$ cat config.mk
export PLATFORM = ihp-sg13g2
export DESIGN_NAME = demux_dist
export DESIGN_NICKNAME = d
export VERILOG_FILES = /design/src/rtl/demux_dist.sv
export SDC_FILE = /design/constraint.sdc
export NUM_CORES = 1
export LEC_CHECK = 0
export BUFFER_PORTS_ARGS = -buffer_cell sg13g2_buf_2
export CORE_AREA = 17 17 110 113
export CTS_BUF_LIST = sg13g2_buf_2 sg13g2_buf_4 sg13g2_buf_8
export DETAILED_ROUTE_END_ITERATION = 10
export DIE_AREA = 0 0 127 130
export PLACE_DENSITY = 0.74
export SLEW_MARGIN = 0
export SYNTH_ARGS = -nofsm -noshare
export SYNTH_HDL_FRONTEND = slang
export SYNTH_SLANG_ARGS = --single-unit
$ cat constraint.sdc
create_clock -name clk -period 2.1 [get_ports clk]
set_input_delay 0.525 -clock clk [delete_from_list [all_inputs] [get_ports clk]]
set_output_delay 0.525 -clock clk [all_outputs]
set_load 0.05 [all_outputs]
$ cat src/rtl/demux_dist.sv
// demux_dist: registered 1-to-4 valid/ready distributor feeding four per-channel FIFOs.
// Define DEMUX_DIST_CNT_EN to build per-channel 8-bit pop counters exposed on out_count.
module demux_dist #(
    parameter int WIDTH = 4,
    parameter int DEPTH = 2
) (
    input  logic               clk,
    input  logic               rst_n,
    input  logic [WIDTH-1:0]   in_data,
    input  logic [1:0]         in_sel,
    input  logic               in_valid,
    output logic               in_ready,
    output logic [4*WIDTH-1:0] out_data,
    output logic [3:0]         out_valid,
    input  logic [3:0]         out_ready
`ifdef DEMUX_DIST_CNT_EN
    ,
    output logic [31:0]        out_count
`endif
);
    localparam int AW = $clog2(DEPTH);
    localparam int PW = AW + 1;
    localparam logic [PW-1:0] OCC_FULL = PW'(DEPTH);
    localparam logic [PW-1:0] PTR_LAST = PW'(DEPTH - 1);

    logic [3:0] w_full;
    logic [3:0] w_push;
    logic [3:0] w_pop;

    // A full channel stalls the producer even if its consumer pops this cycle.
    assign in_ready = ~w_full[in_sel];

    generate
        for (genvar gi = 0; gi < 4; gi++) begin : g_chan
            logic [WIDTH-1:0] r_mem [DEPTH];
            logic [PW-1:0]    r_wptr;
            logic [PW-1:0]    r_rptr;
            logic [PW-1:0]    r_occ;

            assign w_full[gi]    = (r_occ == OCC_FULL);
            assign out_valid[gi] = (r_occ != '0);
            assign w_push[gi]    = in_valid & ~w_full[gi] & (in_sel == 2'(gi));
            assign w_pop[gi]     = out_valid[gi] & out_ready[gi];
            assign out_data[gi*WIDTH +: WIDTH] = r_mem[r_rptr[AW-1:0]];

            always_ff @(posedge clk or negedge rst_n) begin
                if (!rst_n) begin
                    r_wptr <= '0;
                    r_rptr <= '0;
                    r_occ  <= '0;
                    for (int i = 0; i < DEPTH; i++) begin
                        r_mem[i] <= '0;
                    end
                end else begin
                    if (w_push[gi]) begin
                        r_mem[r_wptr[AW-1:0]] <= in_data;
                        r_wptr <= (r_wptr == PTR_LAST) ? '0 : r_wptr + PW'(1);
                    end
                    if (w_pop[gi]) begin
                        r_rptr <= (r_rptr == PTR_LAST) ? '0 : r_rptr + PW'(1);
                    end
                    case ({w_push[gi], w_pop[gi]})
                        2'b10:   r_occ <= r_occ + PW'(1);
                        2'b01:   r_occ <= r_occ - PW'(1);
                        default: r_occ <= r_occ;
                    endcase
                end
            end

`ifdef DEMUX_DIST_CNT_EN
            logic [7:0] r_cnt;

            always_ff @(posedge clk or negedge rst_n) begin
                if (!rst_n) begin
                    r_cnt <= '0;
                end else if (w_pop[gi]) begin
                    r_cnt <= r_cnt + 8'd1;
                end
            end

            assign out_count[gi*8 +: 8] = r_cnt;
`endif
        end
    endgenerate

endmodule

Yosys cells after proc, flatten, opt, wreduce, memory -nomap -nowiden. Index checks and enable logic that the tools add are counted.

Add/subtract/negate cells: 16. $lt $le $gt $ge: 13. Equal/unequal tests: 23. Muxes and demuxes: 38. Bitwise logic cells: 25. Reduce and logical (&&, ||, !) cells: 13.

Operators with widths (number): 4-bit two-way mux (16); 8-bit bitwise mux (4); 2-bit by 1-bit equality test with 1-bit output (second input constant) (13); 2-bit by 1-bit adder with 2-bit output (second input constant) (12); 2-bit equality test (second input constant) (10); 4-bit demux with 1-bit select (4); 2-bit greater-or-equal comparator (second input constant) (8); 2-bit two-way mux (8); 1-bit NOT with 2-bit output (8); 2-bit one-hot mux with 2 select lines (4); 2-bit nonzero test (8); 1-bit AND (12); 2-bit by 1-bit less-than comparator with 1-bit output (second input constant) (4); 2-bit by 1-bit subtractor with 2-bit output (second input constant) (4); 1-bit NOT (5); 1-bit logical AND (4); 2-bit by 3-bit less-than comparator with 1-bit output (second input constant) (1); 1-bit binary-select mux with 2-bit select (1); 2-bit logical NOT (1); 1-bit two-way mux (1).

Register bits after elaboration: 56. Input port bits: 13. Output and inout bits: 21. Logic and storage cells: 148.

Longest topological paths before layout. Gate-level depths: netlist (run 1).

Depth in word-level cells: 6. Gate-level depth with buffers: 4. Gate-level depth less buffers: 4.

Least setup slack after synthesis (run 1). Ideal clock, no wire load.

Path kind: input -> output. From: input port in_sel[0]. To: output port in_ready. Arrival: 954 ps. Data required time: 1575 ps. Path slack: 621 ps. Stages on the path: 3. Buffers on the path: 1. Cell sequence: buf_16 > mux4_1 > inv_1.

Word-level cells in the longest chain between the ends: 3.

RTL lines: start, declared (line 10) `input logic [1:0] in_sel,`; 1-bit binary-select mux with 2-bit select (line 31) `assign in_ready = ~w_full[in_sel];`; 1-bit two-way mux (implied by the code) (line 31); 1-bit NOT (line 31); end, declared (line 12) `output logic in_ready,`.

Every way passes these cells. The select of a mux whose other input is x is not followed.

Final worst setup path (run 1).
From: register g_chan[0].r_occ[1]. To: output port in_ready.

Word-level cells in the longest chain between the ends: 4.

RTL lines: start, declared (line 38) `logic [PW-1:0] r_occ;`; start signal, assigned (line 63) `2'b10: r_occ <= r_occ + PW'(1);`; start signal, assigned (line 64) `2'b01: r_occ <= r_occ - PW'(1);`; start signal, assigned (line 65) `default: r_occ <= r_occ;`; 2-bit equality test (line 40) `assign w_full[gi] = (r_occ == OCC_FULL);`; 1-bit binary-select mux with 2-bit select (line 31); 1-bit two-way mux (implied by the code) (line 31); 1-bit NOT (line 31).

Every way passes these cells. The select of a mux whose other input is x is not followed.

==> out/metrics.cfg, run 1 <==
[run]
cap_violations = 0

[layout]
regArea_um2 = 2350
fillers = 446
antenna_cells = 0
drive_gt1_frac = 0.215
syn2layout_area_growth_pct = 10.4
finalNonFillerCells = 237
fin_area_um2 = 4660
multi_input_area_um2 = 1750
final_nets = 252

[critical_path]
r2r_cells = 3
r2r_end = g_chan[0].r_mem[4]
critPathCaptureType = primary output
critPathLaunchType = register
required_ns = 1.57
crit_end = in_ready
startpoint = g_chan[0].r_occ[1]
arrival_ns = 1.11
reg2reg_slack_ns = 1.09
r2r_start = g_chan[0].r_occ[1]
criticalPathCategory = register to primary output
crit_fanout = 5

[floorplanning]
nWellTaps = 0
rows = 24
die_h_um = 130
die-area_um2 = 16500
start_util = 0.502
die_w_um = 127
core_area_um2 = 8400
io_pins = 34

[clocking]
cts_buffers = 9
cts_resized = 0
cts_buffer_depth = 2
root_buffer = buf_4
cts.hold.buffers_added = 0
clock_latency_ns = 0.23
cts_tree = built
clock_sinks = 48
postCtsSetupBuffers = 0
htree_levels = 3
cts.clk_slew.worst_paths_ns = 0.05

[route]
metal3_length_mm = 2.77
vias = 1404
drt_iter0_markers = 54
drt_drc_violations_left = 0
drt_first_pass_iters = 4
detail_route.vias_per_cell = 5.92
wirelength_mm = 6.11
wl_per_cell_um = 25.8
ant_nets = 0
metal2_length_mm = 3.28
wl_metal4_um = 54

[hold_path]
hold_path_class = register to register
hp-start = g_chan[2].r_mem[4]

[yosys]
syn_area_um2 = 4220
syn_inst = 188
ys.flop_type = dfrbpq_1
ys_seq_area_frac = 0.558
synth_nets = 201
synth_area_leaders = dfrbpq_1 (56%), mux2_1 (21%), nor2b_1 (1.9%), nor3_2 (1.9%), xnor2_1 (1.7%)
synth.distinct_cells = 28
synth_area_per_cell_um2 = 22.4
synth_top_area_frac = 0.558
yosysMostFrequentCell = mux2_1
yosysTopAreaCell = dfrbpq_1
synth-seq-cells = 48
yosysWarnings = 1
synth_commonest_cells = mux2_1 (49), dfrbpq_1 (48), inv_1 (10), nor2b_1 (9), nand2_1 (8)

[sta]
period_share = 0.777
slew_viol_final = 0
skew_ns = 0.00537
worst_pin_slew_ns = 0.340
min_period_ns = 1.63
slew_headroom = 0.865
setup_violations = 0
fin_tns_setup_ns = 0
timing.hold.ws_ns = 0.319
final_hold_viol_count = 0
rsz0062_at_grt = no
fmax_mhz = 613
fanout_violations = 0

[placement]
gp_congestion = 0.481
dpl_cell_area_um2 = 4530
port_buffers = 33
dp_cells = 228
place_hpwl_mm = 4.75

[run_status]
status = complete, no violations

[global_route]
grt_pass1_vias = 1564
grt_pass1_wl_mm = 9.51
grt_use_total = 0.0534
grt_max_degree = 9
overflow = 0
antenna_found_initial = 0

[power]
power_switching_uw = 893
p_leak_uw = 0.261
max-vdd-ir-drop_uv = 3770
p_comb_frac = 0.311
p_int_uw = 2310
p_per_area_nw_per_um2 = 689
p_sw_frac = 0.278
seq_power_share = 0.583
p_clk_frac = 0.106

## per-layer routing
metal	vias up	global-route usage	part of all wire
Metal2	590	0.124	0.54
Metal3	11	0.0921	0.45
Metal1	803	-	-
Metal5	-	0	0
Metal4	0	0	0.0088
## stage by stage
stage / setup slack (ns) / util / total power [uW]
6_report: 0.469 / 0.554 / 3210
4_1_cts: 0.440 / 0.554 / 3240
5_1_grt: 0.366 / 0.554 / 3340
2_1_floorplan: 0.621 / - / 2620
3_5_place_dp: 0.437 / 0.538 / 2900
3_3_place_gp: 0.489 / 0.538 / 2890
## cell usage in the layout (no fill, tap or decap), types with 2 or more instances in the layout
cell,instances
buf_1,10
nand3_1,5
a21o_1,2
dfrbpq_1,48
a21oi_1,3
buf_4,9
buf_2,33
nor2b_1,9
nor4_1,2
mux2_1,49
nor3_2,5
nor2_1,3
o21ai_1,7
xnor2_1,5
nand2_1,8
nor3_1,2
nand2b_1,7
or2_1,4
nand3b_1,5
nor4_2,2
inv_1,10
nand4_1,2
## critical path, cell delays in order (launching register included)
cell      delay (ns)
dfrbpq_1        0.23
nor2b_1         0.25
mux4_1          0.23
inv_1           0.03
buf_2           0.13
## power by group through the flow
| stage | Combinational (uW) | Clock [uW] | Sequential [uW] |
|---|---|---|---|
| floorplan | 792 | 0 | 1830 |
| global placement | 999 | 0 | 1890 |
| detailed placement | 1010 | 0 | 1890 |
| CTS | 1010 | 351 | 1870 |
| global route | 1060 | 382 | 1900 |
| finish | 996 | 340 | 1870 |
## flip-flops by register name (all words and copies together), names as in the netlist
name / count
g_chan.r_occ: 8
g_chan.r_wptr: 4
g_chan.r_mem: 32
g_chan.r_rptr: 4
## final cells by class
type                       instances  share of cell area
clock buffer                       9              0.0281
multi-input combinational        127               0.375
timing repair buffer              43              0.0799
sequential                        48               0.505
inverter                          10              0.0117
## logic make-up (layout without fill, tap and decap cells)
| kind of cell | Yosys count | after routing | share of synthesized area |
|---|---|---|---|
| compound gates | 14 | 14 | 0.0336 |
| xor+xnor | 6 | 6 | 0.0207 |
| buf+inv | 13 | 62 | 0.0280 |
| flops | 48 | 48 | 0.558 |
| mux | 50 | 50 | 0.220 |
| simple gates | 57 | 57 | 0.140 |
## worst min path at each step
stage | endpoint | slack [ns] | cells past startpoint
after floorplan | g_chan[1].r_wptr[0] | 0.30 | 2
after global placement | g_chan[2].r_mem[6] | 0.31 | 1
after detailed placement | g_chan[3].r_mem[0] | 0.31 | 1
after CTS | g_chan[2].r_mem[1] | 0.32 | 1
after global routing | g_chan[3].r_mem[1] | 0.33 | 1
final | g_chan[2].r_mem[4] | 0.32 | 1
No activity file was read; power rests on OpenSTA's default activity.
==> run 2, diff against run 1 <==
- PLACE_DENSITY: 0.74 -> 0.76
- clock period: 2.1 -> 1.32 ns (I/O delays scaled with it)
==> run 2 against run 1 <==
Clock skew fell by 0.0024 ns. Final cell count rose by 4.2%. Design area rose by 2.0%. Core utilization rose by 1.1 points. Global-route usage rose by 0.51 points. Critical path depth did not move. Highest routed layer unchanged.
==> out/metrics.cfg, run 2 (synthesis gave the netlist of run 1 again) <==
[global_route]
grt_pass1_vias = 1646
overflow = 0
antenna_found_initial = 0
grt_pass1_wl_mm = 10.5
grt_use_total = 0.0585
grt_max_degree = 9

[power]
seq_power_share = 0.581
max-vdd-ir-drop_uv = 4420
p_clk_frac = 0.106
p_sw_frac = 0.281
p_comb_frac = 0.313
p_per_area_nw_per_um2 = 1080
p_int_uw = 3690
p_leak_uw = 0.255
power_uw = 5130
power_switching_uw = 1440

[sta]
min_period_ns = 1.24
setup_violations = 0
skew_ns = 0.00298
fin_tns_setup_ns = 0
worst_pin_slew_ns = 0.288
final_hold_viol_count = 0
fmax_mhz = 804
slew_headroom = 0.885
period_share = 0.942
fanout_violations = 0
worst_slack_ns = 0.0762
slew_viol_final = 0

[clocking]
cts_tree = built
cts_buffer_depth = 2
root_buffer = buf_4
cts_buffers = 9
cts.clk_slew.worst_paths_ns = 0.04
clock_sinks = 48
clock_latency_ns = 0.23
htree_levels = 3
cts.hold.buffers_added = 0

[route]
wl_per_cell_um = 26.8
drt_iter0_markers = 111
ant_nets = 0
drt_drc_violations_left = 0
detail_route.vias_per_cell = 6.09
wirelength_mm = 6.62
drt_first_pass_iters = 4
vias = 1505

[layout]
fin_area_um2 = 4750
final_util = 0.565
largest_register = g_chan.r_mem
reg.largest.list = g_chan.r_mem x32, g_chan.r_occ x8
final_common_cell = mux2_1
syn2layout_area_growth_pct = 12.7
drive_gt1_frac = 0.231
final_nets = 262
layout_common_cells = mux2_1 (49), dfrbpq_1 (45), buf_2 (32), buf_1 (20)
antenna_cells = 0
largest_reg_flops = 32

[floorplanning]
rows = 24
die_w_um = 127
core_area_um2 = 8400
die_h_um = 130
io_pins = 34
die-area_um2 = 16500
nWellTaps = 0
start_util = 0.502

[placement]
dpl_cell_area_um2 = 4570
gp_congestion = 0.480
place_hpwl_mm = 5.01
port_buffers = 33
post-place-ws_ns = 0.0406

[critical_path]
crit_path_top_delay_cell = dfrbpq_1
critPathMaxStageDelay_ns = 0.23
cp.buffers_inverters = 2
crit_fanout = 5
required_ns = 0.99
critPathCaptureType = primary output
critPathLaunchType = register
criticalPathCategory = register to primary output
crit_chain = nor2b_2 -> mux4_1 -> inv_1 -> buf_4
critical-path-top-delay-family = flip-flops
arrival_ns = 0.91

[hold_path]
hold_path_class = primary input to register

[run_status]
status = complete, no violations

[run]
cap_violations = 0

-- run 2: changes by cell type in the layout (fill, tap and decap cells not counted), sizes merged --
cell	before	now
buf	52	62
-- run 2: final timing paths --
| path | to | slack [ns] | depth (start not counted) | start |
|---|---|---|---|---|
| max in group asynchronous | g_chan[1].r_mem[2] | 0.63 | 3 | rst_n |
| min in group asynchronous | g_chan[1].r_rptr[0] | 0.42 | 2 | rst_n |
| setup reg to reg | g_chan[0].r_mem[7] | 0.27 | 4 | g_chan[0].r_occ[1] |
| hold / removal | g_chan[0].r_occ[1] | 0.30 | 2 | out_ready[0] |
| setup / recovery | in_ready | 0.08 | 4 | g_chan[0].r_occ[1] |
| hold reg to reg | g_chan[0].r_mem[1] | 0.32 | 1 | g_chan[0].r_mem[1] |
-- run 2: layer usage --
layer	vias to the layer above	global-route usage	routed length, um
Metal2	661	0.142	3570
Metal4	0	0	81
Metal3	20	0.0963	2960
Metal5	-	0	0
Metal1	824	-	-
-- run 2: worst reg2reg max path, stage by stage (launching register included) --
cell      delay, ns
dfrbpq_1       0.22
nor2b_2        0.11
buf_1          0.12
nor4_2         0.27
mux2_1         0.23
-- run 2: through the flow --
| step | cells | hold slack (ns) |
|---|---|---|
| floorplan | 188 | 0.298 |
| global placement | 234 | 0.308 |
| detailed placement | 234 | 0.311 |
| CTS | 245 | 0.288 |
| global route | 247 | 0.275 |
| finish | 247 | 0.296 |
-- run 2: area by class of cell --
type                            instances  area, um^2
Clock buffer                            9         131
Multi-Input combinational cell        127        1760
Fill cell                             446        3650
Timing Repair Buffer                   53         450
Sequential cell                        48        2360
Inverter                               10        54.4
-- run 2: what timing repair did --
| item | 4_1_cts | 5_1_grt |
|---|---|---|
| setup buffers | 2 | 2 |
| gates resized for setup | 2 | 5 |
| endpoints found under the setup margin | 1 | 1 |
| hold endpoints to repair | 0 | 0 |
-- run 2: power groups by stage --
stage	clock network [uW]	registers (uW)	logic, uW
3_5_place_dp	0	3000	1630
3_3_place_gp	0	2990	1600
2_1_floorplan	0	2920	1260
4_1_cts	562	2980	1630
5_1_grt	610	3030	1710
6_report	543	2980	1610
==> run 3, diff against run 2 <==
--- a/config.mk
+++ b/config.mk
@@ -12,3 +12,3 @@
 export DIE_AREA = 0 0 127 130
-export PLACE_DENSITY = 0.76
+export PLACE_DENSITY = 0.75
 export SLEW_MARGIN = 0
--- a/constraint.sdc
+++ b/constraint.sdc
@@ -3,2 +3,2 @@
 set_output_delay 0.33 -clock clk [all_outputs]
-set_load 0.05 [all_outputs]
+set_load 0.1 [all_outputs]
==> run 3 against run 2 <==
Count of clock-buffer cells in the layout unchanged. Critical endpoint is now out_data[0]. Die area unchanged. Combinational power increased by 39%. Clock skew about the same. Worst hold slack improved by 0.0060 ns. Clock power increased by 1%. Final cell count decreased by 0.81%. Largest power group unchanged. Core utilization increased by 0.28 points.
==> out/metrics.cfg, run 3 (synthesis gave the netlist of run 1 again) <==
[critical_path]
reg2reg_slack_ns = 0.28
critPathCaptureType = primary output
criticalPathCategory = register to primary output
arrival_ns = 0.91
required_ns = 0.99
critPathLaunchType = register
r2r_start = g_chan[0].r_occ[1]
r2r_end = g_chan[0].r_mem[0]
r2r_cells = 4
crit_fanout = 5

[route]
ant_nets = 0
detail_route.vias_per_cell = 6.10
drt_iter0_markers = 66
wl_per_cell_um = 26.8
wirelength_mm = 6.57
metal3_length_mm = 3.11
vias = 1495
wl_metal4_um = 29
drt_drc_violations_left = 0
drt_first_pass_iters = 4
metal2_length_mm = 3.43

[floorplanning]
die_h_um = 130
start_util = 0.502
rows = 24
core_area_um2 = 8400
io_pins = 34
nWellTaps = 0
die-area_um2 = 16500
die_w_um = 127

[power]
p_clk_frac = 0.095
seq_power_share = 0.517
power_switching_uw = 2070
p_leak_uw = 0.254
max-vdd-ir-drop_uv = 8460
p_int_uw = 3690
p_sw_frac = 0.359
p_per_area_nw_per_um2 = 1210
p_comb_frac = 0.388

[sta]
fmax_mhz = 808
min_period_ns = 1.24
fanout_violations = 0
period_share = 0.938
worst_pin_slew_ns = 0.292
final_hold_viol_count = 0
slew_headroom = 0.884
slew_viol_final = 0
skew_ns = 0.00268
rsz0062_at_grt = no
fin_tns_setup_ns = 0
setup_violations = 0
timing.hold.ws_ns = 0.302

[clocking]
root_buffer = buf_4
cts_buffers = 9
cts_tree = built
clock_latency_ns = 0.23
cts.hold.buffers_added = 0
cts_buffer_depth = 2
clock_sinks = 48
htree_levels = 3
cts.clk_slew.worst_paths_ns = 0.05

[hold_path]
hold_end = g_chan[0].r_occ[1]
hold_path_class = primary input to register
hp-start = out_ready[0]
whs_path_depth = 2

[layout]
largest_reg_flops = 32
final_nets = 260
drive_gt1_frac = 0.249
final_common_cell = mux2_1
reg.largest.list = g_chan.r_mem x32, g_chan.r_occ x8
largest_register = g_chan.r_mem
layout_common_cells = mux2_1 (49), dfrbpq_1 (43), buf_2 (33), buf_1 (17)
fillers = 447
syn2layout_area_growth_pct = 13.2
antenna_cells = 0

[global_route]
antenna_found_initial = 0
grt_pass1_vias = 1643
grt_max_degree = 9
grt_pass1_wl_mm = 10.6
grt_use_total = 0.0580
overflow = 0

[placement]
place_hpwl_mm = 5.00
gp_congestion = 0.474
port_buffers = 33

[run_status]
status = complete, no violations

[run]
cap_violations = 0

-- run 3: cell types whose count changed in the layout (fill, tap and decap cells not counted), sizes merged --
cell  delta
buf      -2
-- run 3: area by class of cell --
| cell class | instances | area, um^2 | share of cell area |
|---|---|---|---|
| multi-input cells | 127 | 1760 | 0.368 |
| clock buffers | 9 | 131 | 0.0274 |
| inverters | 10 | 56.2 | 0.0118 |
| repair buffers | 51 | 468 | 0.0981 |
| flip-flops and latches | 48 | 2360 | 0.494 |
-- run 3: worst max path at each step --
stage / from / to / slack (ns) / cells past startpoint
after floorplan: in_sel[0] / in_ready / 0.09 / 3
after global placement: in_sel[1] / g_chan[0].r_mem[3] / 0.08 / 4
after detailed placement: in_sel[0] / g_chan[3].r_mem[4] / 0.08 / 5
after CTS: g_chan[1].r_occ[1] / in_ready / 0.01 / 4
after global routing: g_chan[0].r_rptr[0] / out_data[3] / 0.01 / 2
final: g_chan[0].r_rptr[0] / out_data[0] / 0.08 / 2
-- run 3: routing by layer --
metal | vias to the layer above | GRT usage | part of all wire
Metal1 | 818 | - | -
Metal2 | 668 | 0.140 | 0.52
Metal3 | 9 | 0.0963 | 0.47
Metal4 | 0 | 0 | 0.0044
Metal5 | - | 0 | 0
-- run 3: what timing repair did --
item / 4_1_cts / 5_1_grt
gates resized for setup: 1 / 8
setup buffers: 2 / 0
setup endpoints to repair: 1 / 1
-- run 3: power by group through the flow --
stage / Sequential (uW) / Clock [uW] / Combinational, uW
after floorplan: 2920 / 0 / 1900
after detailed placement: 3010 / 0 / 2250
after global placement: 2990 / 0 / 2230
final: 2980 / 550 / 2240
after CTS: 2990 / 560 / 2250
after global routing: 3040 / 611 / 2340
-- run 3: stage by stage --
stage	cell area (um^2)	worst slack (ns)	util	std cells	total power (uW)
2_1_floorplan	4220	0.0931	-	188	4820
3_3_place_gp	4610	0.0821	0.548	234	5230
3_5_place_dp	4610	0.0755	0.548	234	5260
4_1_cts	4760	0.0140	0.566	245	5800
5_1_grt	4770	0.0142	0.568	245	5990
6_report	4770	0.0820	0.568	245	5770
-- run 3: worst max-delay path, cell delays in order, from the launching register on --
cell	delay, ns
dfrbpq_1	0.27
mux2_1	0.21
buf_2	0.20
